### src/rtl/ubip_frame_dec_if.sv
// ubip_frame_dec_if: control, bitstream and result handshake bundle for the unary frame decoder
interface ubip_frame_dec_if #(parameter int FRAME_LOG2 = 8);
    logic                  iStart;
    logic                  iCont;
    logic                  iBit;
    logic                  iReady;
    logic                  iClrOvr;
    logic [FRAME_LOG2:0]   oOnes;
    logic [FRAME_LOG2+1:0] oVal;
    logic                  oValid;
    logic                  oBusy;
    logic                  oOvr;
    modport master (output iStart, iCont, iBit, iReady, iClrOvr,
                    input  oOnes, oVal, oValid, oBusy, oOvr);
    modport slave  (input  iStart, iCont, iBit, iReady, iClrOvr,
                    output oOnes, oVal, oValid, oBusy, oOvr);
endinterface

### src/rtl/ubip_frame_dec.sv
// ubip_frame_dec: counts ones over 2^FRAME_LOG2-cycle frames of a bipolar unary stream and
// reports the count and its signed bipolar value through a valid/ready result register
module ubip_frame_dec #(parameter int FRAME_LOG2 = 8) (
    input logic            iClk,
    input logic            iRstN,
    ubip_frame_dec_if.slave bus
);
    typedef enum logic {IDLE, ACC} state_e;
    localparam logic [FRAME_LOG2+1:0] N_EXT = (FRAME_LOG2+2)'(1) << FRAME_LOG2;

    state_e                state_q, state_d;
    logic [FRAME_LOG2-1:0] cnt_q, cnt_d;
    logic [FRAME_LOG2:0]   ones_q, ones_d, res_ones_q, res_ones_d, ones_sum;
    logic [FRAME_LOG2+1:0] res_val_q, res_val_d;
    logic                  valid_q, valid_d, ovr_q, ovr_d, last;

    always_ff @(posedge iClk) begin
        if (!iRstN) begin
            state_q    <= IDLE;
            cnt_q      <= '0;
            ones_q     <= '0;
            res_ones_q <= '0;
            res_val_q  <= '0;
            valid_q    <= 1'b0;
            ovr_q      <= 1'b0;
        end else begin
            state_q    <= state_d;
            cnt_q      <= cnt_d;
            ones_q     <= ones_d;
            res_ones_q <= res_ones_d;
            res_val_q  <= res_val_d;
            valid_q    <= valid_d;
            ovr_q      <= ovr_d;
        end
    end

    always_comb begin
        state_d = state_q == IDLE ? (bus.iStart ? ACC : IDLE) : (last && !bus.iCont ? IDLE : ACC);
    end

    // the frame counter wraps to zero on the last sample, so back-to-back frames need no gap cycle
    always_comb begin
        last       = state_q == ACC && &cnt_q;
        ones_sum   = ones_q + (FRAME_LOG2+1)'(bus.iBit);
        cnt_d      = state_q == ACC ? cnt_q + FRAME_LOG2'(1) : '0;
        ones_d     = state_q == ACC && !last ? ones_sum : '0;
        res_ones_d = last ? ones_sum : res_ones_q;
        res_val_d  = last ? {ones_sum, 1'b0} - N_EXT : res_val_q;
        valid_d    = last || (valid_q && !bus.iReady);
        ovr_d      = (last && valid_q && !bus.iReady) || (ovr_q && !bus.iClrOvr);
    end

    always_comb begin
        bus.oOnes  = res_ones_q;
        bus.oVal   = res_val_q;
        bus.oValid = valid_q;
        bus.oBusy  = state_q == ACC;
        bus.oOvr   = ovr_q;
    end
endmodule

### src/flat_wrapper.sv
// flat-port wrapper written by rule: the top's interface ports become plain ports
module ubip_frame_dec_flat 
#(parameter int FRAME_LOG2 = 8)
  (iClk, iRstN, bus_iStart, bus_iCont, bus_iBit, bus_iReady, bus_iClrOvr, bus_oOnes, bus_oVal, bus_oValid, bus_oBusy, bus_oOvr);
  ubip_frame_dec_if #(.FRAME_LOG2(FRAME_LOG2)) bus_i ();
  input logic iClk;
  input logic iRstN;
  input wire logic [$bits(bus_i.iStart)-1:0] bus_iStart;
  input wire logic [$bits(bus_i.iCont)-1:0] bus_iCont;
  input wire logic [$bits(bus_i.iBit)-1:0] bus_iBit;
  input wire logic [$bits(bus_i.iReady)-1:0] bus_iReady;
  input wire logic [$bits(bus_i.iClrOvr)-1:0] bus_iClrOvr;
  output wire logic [$bits(bus_i.oOnes)-1:0] bus_oOnes;
  output wire logic [$bits(bus_i.oVal)-1:0] bus_oVal;
  output wire logic [$bits(bus_i.oValid)-1:0] bus_oValid;
  output wire logic [$bits(bus_i.oBusy)-1:0] bus_oBusy;
  output wire logic [$bits(bus_i.oOvr)-1:0] bus_oOvr;
  assign bus_i.iStart = bus_iStart;
  assign bus_i.iCont = bus_iCont;
  assign bus_i.iBit = bus_iBit;
  assign bus_i.iReady = bus_iReady;
  assign bus_i.iClrOvr = bus_iClrOvr;
  assign bus_oOnes = bus_i.oOnes;
  assign bus_oVal = bus_i.oVal;
  assign bus_oValid = bus_i.oValid;
  assign bus_oBusy = bus_i.oBusy;
  assign bus_oOvr = bus_i.oOvr;
  ubip_frame_dec #(.FRAME_LOG2(FRAME_LOG2)) u_core (.iClk(iClk), .iRstN(iRstN), .bus(bus_i));
endmodule
### config.mk
export PLATFORM = asap7
export DESIGN_NAME = ubip_frame_dec_flat
export DESIGN_NICKNAME = d
export VERILOG_FILES = /design/src/rtl/ubip_frame_dec_if.sv /design/src/rtl/ubip_frame_dec.sv /design/src/flat_wrapper.sv
export SDC_FILE = /design/constraint.sdc
export NUM_CORES = 1
export LEC_CHECK = 0
export BUFFER_PORTS_ARGS = -buffer_cell BUFx2_ASAP7_75t_R
export CAP_MARGIN = 20
export CORE_ASPECT_RATIO = 1.75
export CORE_UTILIZATION = 45
export CORNER = WC
export CTS_CLUSTER_DIAMETER = 25
export CTS_CLUSTER_SIZE = 25
export DETAILED_ROUTE_END_ITERATION = 8
export MAX_ROUTING_LAYER = M5
export PLACE_DENSITY = 0.8
export SYNTH_ARGS = -nofsm -noshare
export SYNTH_HDL_FRONTEND = slang
export SYNTH_SLANG_ARGS = --single-unit
### constraint.sdc
# times in ps, capacitances in fF
create_clock -name iClk -period 430 [get_ports iClk]
set_input_delay 64.5 -clock iClk [delete_from_list [all_inputs] [get_ports iClk]]
set_output_delay 64.5 -clock iClk [all_outputs]
set_load 0.5 [all_outputs]
==> reports/metrics.yaml, run 1 <==
timing:
  drv_slew: 0
  postLayoutSetupSlackWorst_ps: 29.5
  max_freq_mhz: 2500
  setup_viol: 0
  final-hold-violation-count: 0
  tns_ps: 0
  rsz0062_at_grt: "no"
  worst_pin_slew_ps: 101
  clock_skew_ps: 6.77
  relSlewSlack_pct: 68.4
  fin_crit_sh_pct: 93.1
  post-route-min-period_ps: 401
synth:
  avgSynthCellArea_um2: 0.129
  syn_inst: 164
  synth-compound-area-share_pct: 13.4
  seq_area_frac_synth_pct: 42.7
  synth_comb_area_leader: "simple AND/OR/NAND/NOR gates"
  synth_top_area_cell: "DFFHQNx1"
  syn_nets: 171
  netlist.area_leader.share_pct: 42.7
  syn_area_um2: 21.2
  synth_warnings: 1
  synth_area_leaders: "DFFHQNx1 (43%), AND3x1 (6.2%), AND2x2 (5.8%)"
  synth_cell_types: 30
  ys_ff_latch: 31
  synth_fa_ha_area_share_pct: 0
  synthXorXnorAreaFrac_pct: 5.30
  synth-simple-area-share_pct: 25.8
route:
  post_drt_wl_per_cell_um: 1.31
  viasPerCell: 5.36
  dr.pass1.iters: 4
  ant_nets: 0
  routed_wl_um: 327
  wl_m2_um: 115
  drcViolationCount: 0
  dr_wl_m3_um: 178
  vias: 1335
  drt_iter0_drc: 22
  routed-wl-m4_um: 14
floorplanning:
  die_w_um: 7.19
  ios: 29
  core-area_um2: 45.7
  design.die.area_um2: 79.6
  die_height_um: 11.1
  num_rows: 33
  initial_core_util_pct: 46.3
worst_setup_path:
  cpPeakStageDelay_ps: 100
  cp-start-kind: "register"
  worstSetupEndpointType: "register"
  critical_path_buf_inv_count: 0
  crit_top_cell: "OR4x1"
  critPathKind: "reg -> reg"
  crit_slowest_cell: "DFFHQNx1"
  reg2reg_from: "u_core.cnt_q[2]"
  arrival_ps: 470
  critPathLaunch: "u_core.cnt_q[2]"
  worstPathCellList: "OR4x1 > OR3x2 > AND3x1 > OR4x1"
  required_ps: 499
  cpLargestDelayFamily: "simple AND/OR/NAND/NOR gates"
  path_max_fanout: 15
power_and_ir_drop:
  ir_drop_mv: 2.25
  p_leak_nw: 317
  power.density_mw_per_mm2: 4580
global_routing:
  grt_start_max_net_pins: 23
  track_usage_pct: 7.05
  grt_pass1_vias: 1370
  grt_pass1_wl_um: 555
  grt.overflow.total: 0
placed_design:
  gp_congestion: 0.478
  numPortBuffers: 27
  preCtsSetupSlack_ps: 38.0
  place_area_um2: 23.6
  dp_hpwl_um: 254
layout:
  layout_common_cells: "BUFx2 (35), DFFHQNx1 (31), INVx1 (24)"
  final_nets: 189
  drive_above_1_share_pct: 42.6
  area_growth_pct: 14.6
  layout_commonest_cell: "BUFx2"
  final_cell_area_um2: 24.3
  n_antenna_cell: 0
clocking:
  ctsHoldBuffers: 0
  cts-htree-levels: 2
  cts_sinks: 31
  cts_root_buffer: "BUFx2"
  clock_latency_ps: 73
  clk_pin_slew_ps: 45
  cts_resized: 0
  clockBufferDepth: 2
  post-cts-setup-buffers: 0
  cts_tree: "built"
  cts_buffers: 5
job:
  cap_violations: 0
status:
  outcome: "complete, no violations"
min_path:
  hp-start: "bus_iCont"
  min-delay-path-class: "in -> reg"
[cell families (layout without fill, tap and decap cells)]
family          count (synthesis)  in the layout
compound gates                 24             24
simple gates                   59             59
xor+xnor                        7              7
flops                          31             31
buf+inv                        42             61
other cells                     1              1
[flip-flops by register name, indices dropped and copies added (netlist names)]
register	flops
u_core.bus.oBusy	1
u_core.ones_q	9
u_core.bus.oValid	1
u_core.cnt_q	8
u_core.bus.oVal	2
u_core.bus.oOnes	9
u_core.bus.oOvr	1
[cell usage after synthesis, drive strengths merged]
cell     n
AND2    14
AO32     2
NOR3     1
AND3    15
DFFHQN  31
OAI21    2
XNOR2    4
OA211    5
AO21     4
OR4      7
OA31     1
OR5      1
XOR2     3
OR3      5
AND5     1
AO31     1
INV     24
AO22     1
BUF     18
AND4     2
TIELO    1
NAND2    7
OR2      2
NOR2     4
AO33     1
OA21     7
[through the flow]
step,utilization [%],total power [mW],hold slack (ps),std cells
floorplan,-,0.0740,81.6,164
global placement,51.6,0.0753,96.9,241
detailed placement,51.6,0.0753,98.3,241
CTS,53.1,0.112,21.6,249
global route,53.1,0.114,18.2,249
finish,53.1,0.111,22.6,249
[layout make-up]
class	instances	area, um2
fillers	268	21.4
tie cells	1	0.0437
inverters	24	1.05
multi-input cells	90	9.43
flip-flops and latches	31	9.04
well taps	66	1.92
repair buffers	29	2.11
clock buffers	8	0.671
[worst reg2reg max path, delay by kind of cell, from the launching register on]
| kind | cells | stage delay [ps] |
|---|---|---|
| and+or+nand+nor | 4 | 296 |
| DFF | 1 | 100 |
[power by group]
part           internal [mW]  switching (mW)
sequential            0.0672        0.000475
clock                 0.0176          0.0212
combinational        0.00215         0.00234
[layer usage]
layer,part of all wire (%),vias up,global-route usage (%)
M7,0,-,-
M6,0,0,-
M5,5.5,0,2.72
M4,4.3,23,1.39
M3,54,56,12.3
M2,35,689,9.64
M1,-,567,-
[path summary, 6_finish.rpt]
| kind | endpoint | cells after the start | slack [ps] |
|---|---|---|---|
| max | u_core.bus.oVal[9] | 4 | 29 |
| min | u_core.bus.oBusy | 2 | 23 |
| max reg2reg | u_core.bus.oVal[9] | 4 | 29 |
| min reg2reg | u_core.cnt_q[3] | 2 | 98 |
(Power assumes the default switching activity.)
==> run 2, diff against run 1 <==
- clock period: 430 -> 429 ps (I/O delays scaled with it)
==> run 2 against run 1 <==
  * First-iteration DRC count up 9.1%
  * Clock-buffer cell count shrank 1
  * Via count is 0.30% lower
  * Sequential power about the same
  * Setup slack worse by 6.4 ps
  * Non-clock buffer count unchanged
  * Core utilization about the same
  * Cell count decreased by 0.40%
  * Critical path depth is the same
  * Clock skew is 1.3 ps higher
  * Cell area is essentially flat
  * Sequential share of layout area is essentially flat
  * Critical endpoint unchanged
  * Largest cell class unchanged
==> reports/metrics.yaml, run 2 (synthesis results as in run 1) <==
status:
  outcome: "complete, no violations"  # unchanged
route:
  routed-wl-m4_um: 14  # unchanged
  vias: 1331  # was 1335
  drcViolationCount: 0  # unchanged
  routed_wl_um: 318  # was 327 um
  dr.pass1.iters: 2  # was 4
  dr_wl_m3_um: 171  # was 178 um
  highest_layer: "M5"  # unchanged
  wl_m2_um: 112  # was 115 um
  post_drt_wl_per_cell_um: 1.28  # was 1.31 um
  drt_iter0_drc: 24  # was 22
  viasPerCell: 5.37  # was 5.36
  ant_nets: 0  # unchanged
worst_setup_path:
  crit_top_cell: "OR4x1"  # unchanged
  crit_path_end: "u_core.bus.oVal[9]"  # unchanged
  cpPeakStageDelay_ps: 100  # about the same
  cp.depth: 4  # unchanged
  required_ps: 497  # was 499 ps
  reg2reg_slack_ps: 23  # was 29 ps
  critPathLaunch: "u_core.cnt_q[2]"  # unchanged
  crit_slowest_cell: "OR3x2"  # was DFFHQNx1
  path_max_fanout: 15  # unchanged
  reg2reg_depth: 4  # unchanged
  cpLargestDelayFamily: "simple AND/OR/NAND/NOR gates"  # unchanged
  reg2reg_from: "u_core.cnt_q[2]"  # unchanged
  worstSetupEndpointType: "register"  # unchanged
  reg2reg_to: "u_core.bus.oVal[9]"  # unchanged
  worstPathCellList: "OR4x1 > OR3x2 > AND3x1 > OR4x1"  # unchanged
  arrival_ps: 474  # was 470 ps
  cp-start-kind: "register"  # unchanged
  critPathKind: "reg -> reg"  # unchanged
  critical_path_buf_inv_count: 0  # unchanged
power_and_ir_drop:
  ir_drop_mv: 2.51  # was 2.25 mV
  p_int_mw: 0.0897  # was 0.0869 mW
  switchingPower_mw: 0.0237  # was 0.0241 mW
  p_leak_nw: 318  # was 317 nW
  clkPwrFrac_pct: 36.2  # was 34.9%
  seq_power_share_pct: 59.7  # was 60.9%
  power.density_mw_per_mm2: 4680  # was 4580 mW/mm2
  pwr-share-comb_pct: 4.2  # about the same
  switching_share_pct: 20.9  # was 21.6%
layout:
  layout_common_cells: "BUFx2 (34), DFFHQNx1 (31), INVx1 (24)"  # was BUFx2 (35), DFFHQNx1 (31), INVx1 (24)
  area_growth_pct: 14.7  # was 14.6%
  layout_commonest_cell: "BUFx2"  # unchanged
  drive_above_1_share_pct: 42.3  # was 42.6%
  final_cells: 248  # was 249
  n_antenna_cell: 0  # unchanged
  final_nets: 189  # unchanged
timing:
  clock_skew_ps: 8.02  # was 6.77 ps
  final-hold-violation-count: 0  # unchanged
  post-route-min-period_ps: 406  # was 401 ps
  tns_ps: 0  # unchanged
  fin_crit_sh_pct: 94.6  # was 93.1%
  drv_slew: 0  # unchanged
  relSlewSlack_pct: 66.8  # was 68.4%
  max_freq_mhz: 2460  # was 2500 MHz
  worst_pin_slew_ps: 106  # was 101 ps
  rsz0062_at_grt: "no"  # unchanged
  holdWs_ps: 23.1  # was 22.6 ps
  setup_viol: 0  # unchanged
clocking:
  cts_buffers: 5  # unchanged
  cts-htree-levels: 2  # unchanged
  clk_pin_slew_ps: 43  # was 45 ps
  clockBufferDepth: 2  # unchanged
  post-cts-setup-buffers: 0  # unchanged
  ctsHoldBuffers: 0  # unchanged
  cts_sinks: 31  # unchanged
  cts_resized: 0  # unchanged
  cts_root_buffer: "BUFx2"  # unchanged
  clock_latency_ps: 75  # was 73 ps
  cts_tree: "built"  # unchanged
floorplanning:
  die_height_um: 11.1  # unchanged
  num_rows: 33  # unchanged
  design.die.area_um2: 79.6  # unchanged
  core-area_um2: 45.7  # unchanged
  die_w_um: 7.19  # unchanged
  ios: 29  # unchanged
  initial_core_util_pct: 46.3  # unchanged
global_routing:
  grt_pass1_vias: 1336  # was 1370
  grt_pass1_wl_um: 534  # was 555 um
  grt_start_max_net_pins: 23  # unchanged
  grt.overflow.total: 0  # unchanged
  track_usage_pct: 6.86  # was 7.05%
placed_design:
  gp_congestion: 0.478  # unchanged
  placed_cells: 241  # unchanged
  numPortBuffers: 27  # unchanged
  dp_hpwl_um: 252  # was 254 um
min_path:
  min-delay-path-class: "in -> reg"  # unchanged
job:
  cap_violations: 0  # unchanged
==> run 2: changes by cell type in the layout (fill, tap and decap cells not counted) <==
cell,before,now
BUFx10,0,1
BUFx4f,2,1
BUFx2,35,34
==> run 2: power by group through the flow <==
stage / clock, mW / combinational [mW] / sequential [mW]
after detailed placement: 0 / 0.00471 / 0.0707
after global placement: 0 / 0.00472 / 0.0707
final: 0.0411 / 0.00472 / 0.0679
after floorplan: 0 / 0.00334 / 0.0708
after global routing: 0.0437 / 0.00500 / 0.0679
after CTS: 0.0418 / 0.00475 / 0.0679
==> run 2: per-stage QoR <==
step	util (%)	instance area, um2	worst slack, ps	power (mW)
finish	53.1	24.3	23.1	0.114
global route	53.1	24.3	10.7	0.117
CTS	53.1	24.3	26.4	0.114
detailed placement	51.6	23.6	37.9	0.0755
global placement	51.6	23.6	41.1	0.0755
floorplan	-	21.2	36.0	0.0742
==> run 2: layout make-up <==
| class | count | area, um2 |
|---|---|---|
| inverters | 24 | 1.05 |
| clock buffers | 7 | 0.685 |
| multi-input cells | 90 | 9.43 |
| tie cells | 1 | 0.0437 |
| flip-flops and latches | 31 | 9.04 |
| repair buffers | 29 | 2.11 |
| well taps | 66 | 1.92 |
| fillers | 254 | 21.4 |
==> run 2: worst min path at each step <==
stage                          from                to  slack, ps  cells past startpoint
floorplan                 bus_iCont  u_core.bus.oBusy         81                      1
global placement    u_core.cnt_q[3]   u_core.cnt_q[3]         97                      2
detailed placement  u_core.cnt_q[3]   u_core.cnt_q[3]        101                      2
CTS                       bus_iCont  u_core.bus.oBusy         23                      2
global route              bus_iCont  u_core.bus.oBusy         20                      2
finish                    bus_iCont  u_core.bus.oBusy         23                      2
==> run 2: metal layers <==
| metal | up-vias | GRT usage (%) |
|---|---|---|
| M6 | 0 | - |
| M2 | 697 | 9.21 |
| M1 | 566 | - |
| M4 | 24 | 1.55 |
| M7 | - | - |
| M3 | 44 | 11.4 |
| M5 | 0 | 3.34 |
==> run 3, diff against run 2 <==
- ABC_AREA: unset -> 1
- CAP_MARGIN: 20 -> unset
==> run 3 against run 2 <==
  * Synthesized cell count increased by 3.0%
  * Sequential share of layout area decreased by 1.8 points
  * Core utilization increased by 2.1 points
  * Maximum frequency increased by 3.2%
  * First-iteration DRC count decreased by 21%
  * Combinational power increased by 15%
  * Die area increased by 0.95%
  * Sequential power about the same
  * Largest cell class unchanged
  * Largest power group unchanged
==> reports/metrics.yaml, run 3 <==
clocking:
  clockBufferDepth: 2  # unchanged
  cts_buffers: 5  # unchanged
  cts_sinks: 31  # unchanged
  cts_tree: "built"  # unchanged
  clk_pin_slew_ps: 46  # was 43 ps
  cts_resized: 0  # unchanged
  cts_root_buffer: "BUFx2"  # unchanged
  post-cts-setup-buffers: 0  # unchanged
  clock_latency_ps: 75  # about the same
  cts-htree-levels: 2  # unchanged
  ctsHoldBuffers: 0  # unchanged
global_routing:
  grt_pass1_wl_um: 544  # was 534 um
  track_usage_pct: 6.86  # about the same
  m4_usage_pct: 2.02  # was 1.55%
  grt_start_max_net_pins: 17  # was 23
  grt_pass1_vias: 1323  # was 1336
  top_usage_layer: "M3"  # unchanged
  grt.overflow.total: 0  # unchanged
  grt_use_m2_pct: 9.10  # was 9.21%
  gr-usage-m3_pct: 11.3  # was 11.4%
synth:
  syn_area_um2: 21.4  # was 21.2 um2
  ys_ff_latch: 31  # unchanged
  yosys-top-cells-count: "DFFHQNx1 (31), INVx1 (29), NOR2x1 (21)"  # was DFFHQNx1 (31), INVx1 (24), AND3x1 (15)
  synth_warnings: 1  # unchanged
  netlist.area_leader.share_pct: 42.1  # was 42.7%
  synth_top_flop_cell: "DFFHQNx1"  # unchanged
  async_reset_ff_share_pct: 0  # unchanged
  synth_fa_ha_area_share_pct: 0  # unchanged
  avgSynthCellArea_um2: 0.127  # was 0.129 um2
  synth_area_leaders: "DFFHQNx1 (42%), NOR2x1 (8.6%), AOI21x1 (6.5%)"  # was DFFHQNx1 (43%), AND3x1 (6.2%), AND2x2 (5.8%)
  synth-compound-area-share_pct: 15.2  # was 13.4%
  syn_inst: 169  # was 164
  synthXorXnorAreaFrac_pct: 4.49  # was 5.30%
  synth_comb_area_leader: "simple AND/OR/NAND/NOR gates"  # unchanged
  synth_top_area_cell: "DFFHQNx1"  # unchanged
  syn_nets: 176  # was 171
  seq_area_frac_synth_pct: 42.1  # was 42.7%
  synth_cell_types: 22  # was 30
  synth-simple-area-share_pct: 28.2  # was 25.8%
  yosysMostFrequentCell: "DFFHQNx1"  # unchanged
route:
  post_drt_wl_per_cell_um: 1.17  # was 1.28 um
  routed_wl_um: 307  # was 318 um
  drcViolationCount: 0  # unchanged
  vias: 1285  # was 1331
  dr.pass1.iters: 2  # unchanged
  drt_iter0_drc: 19  # was 24
  viasPerCell: 4.89  # was 5.37
  ant_nets: 0  # unchanged
timing:
  fin_crit_sh_pct: 91.6  # was 94.6%
  tns_ps: 0  # unchanged
  max_freq_mhz: 2540  # was 2460 MHz
  relSlewSlack_pct: 70.6  # was 66.8%
  final-hold-violation-count: 0  # unchanged
  setup_viol: 0  # unchanged
  drv_slew: 0  # unchanged
  rsz0062_at_grt: "no"  # unchanged
  worst_pin_slew_ps: 93.9  # was 106 ps
  post-route-min-period_ps: 393  # was 406 ps
  clock_skew_ps: 8.26  # was 8.02 ps
placed_design:
  numPortBuffers: 27  # unchanged
  place_area_um2: 24.8  # was 23.6 um2
  dp_hpwl_um: 252  # unchanged
  placed_cells: 255  # was 241
  gp_congestion: 0.478  # about the same
floorplanning:
  die_height_um: 11.1  # about the same
  core-area_um2: 46.2  # was 45.7 um2
  design.die.area_um2: 80.4  # was 79.6 um2
  initial_core_util_pct: 46.4  # was 46.3%
  ios: 29  # unchanged
  num_rows: 33  # unchanged
  die_w_um: 7.22  # was 7.19 um
worst_setup_path:
  required_ps: 483  # was 497 ps
  critPathLaunch: "u_core.cnt_q[1]"  # was u_core.cnt_q[2]
  critPathKind: "reg -> reg"  # unchanged
  worstSetupEndpointType: "register"  # unchanged
  path_max_fanout: 16  # was 15
  arrival_ps: 447  # was 474 ps
  cp-start-kind: "register"  # unchanged
  reg2reg_from: "u_core.cnt_q[1]"  # was u_core.cnt_q[2]
power_and_ir_drop:
  p_leak_nw: 307  # was 318 nW
  p_int_mw: 0.0900  # was 0.0897 mW
  switchingPower_mw: 0.0248  # was 0.0237 mW
  ir_drop_mv: 3.22  # was 2.51 mV
  seq_power_share_pct: 59.0  # was 59.7%
  power.density_mw_per_mm2: 4510  # was 4680 mW/mm2
  switching_share_pct: 21.6  # was 20.9%
  pwr-share-comb_pct: 4.7  # was 4.2%
  clkPwrFrac_pct: 36.3  # was 36.2%
job:
  cap_violations: 0  # unchanged
layout:
  final_nets: 203  # was 189
  regArea_um2: 9.04  # unchanged
  nFillCells: 242  # was 254
  final_cell_area_um2: 25.5  # was 24.3 um2
  multiInputGateArea_um2: 10.3  # was 9.43 um2
  drive_above_1_share_pct: 30.5  # was 42.3%
  final_cells: 263  # was 248
  post-route-util_pct: 55.3  # was 53.1%
  area_growth_pct: 19.0  # was 14.7%
  layout_commonest_cell: "BUFx2"  # unchanged
  layout_common_cells: "BUFx2 (36), DFFHQNx1 (31), INVx1 (29)"  # was BUFx2 (34), DFFHQNx1 (31), INVx1 (24)
  n_antenna_cell: 0  # unchanged
min_path:
  min-delay-path-class: "in -> reg"  # unchanged
  hp-start: "bus_iCont"  # unchanged
status:
  outcome: "complete, no violations"  # unchanged
[run 3: changes by cell type in the layout (fill, tap and decap cells not counted), moves of 4 or more]
cell     previous run  this run
NAND2x1             7        16
OA211x2             5         0
NAND3x1             0         4
AO21x1              4         8
AND2x2             14         4
AOI21x1             0        12
AND3x1             15         7
NOR2x1              4        21
INVx1              24        29
OR4x1               5         0
[run 3: cell families (layout without fill, tap and decap cells)]
logic type / after synthesis / after routing
and+or+nand+nor: 61 / 61
buffers and inverters: 40 / 68
DFF: 31 / 31
AOI/OAI and AO/OA: 30 / 30
xor gates and xnor gates: 6 / 6
other: 1 / 1
[run 3: path summary, 6_finish.rpt]
check / end / slack [ps] / cells after the start
max: u_core.bus.oOnes[7] / 36 / 8
min reg2reg: u_core.bus.oOnes[6] / 77 / 1
max reg2reg: u_core.bus.oOnes[7] / 36 / 8
min: u_core.bus.oBusy / 22 / 2
[run 3: metal layers]
layer / share of wire [%] / wire length, um / vias up
M7: 0 / 0 / -
M1: - / - / 563
M2: 32 / 98 / 648
M5: 6.5 / 20 / 0
M4: 6.5 / 20 / 24
M6: 0 / 0 / 0
M3: 54 / 167 / 50
[run 3: final cells by class]
type / instances / area share (%)
multi-input combinational: 97 / 40.2
inverter: 30 / 5.25
tap: 66 / 7.54
timing repair buffer: 30 / 8.62
tie: 1 / 0.171
clock buffer: 8 / 2.80
sequential: 31 / 35.4
[run 3: power by group through the flow]
stage          Sequential [mW]  Clock, mW  Combinational [mW]
2_1_floorplan           0.0707          0             0.00401
3_3_place_gp            0.0708          0             0.00543
3_5_place_dp            0.0708          0             0.00546
4_1_cts                 0.0679     0.0425             0.00549
5_1_grt                 0.0679     0.0446             0.00578
6_report                0.0679     0.0418             0.00542
[run 3: critical path, cell delays in order (launching register included)]
cell and delay (ps):
DFFHQNx1 102, NOR2x2 32, NAND2x2 29, NOR2x2 28, NAND2x2 31, NOR2x2 24
BUFx3 52, NAND2x1 38, AND2x2 34
[run 3: metrics by stage]
stage	setup WS (ps)	power (mW)	hold slack, ps
floorplan	52.9	0.0747	75.6
CTS	33.9	0.116	20.7
finish	35.9	0.115	22.3
detailed placement	36.5	0.0762	78.6
global placement	45.2	0.0762	77.9
global route	18.9	0.118	17.3
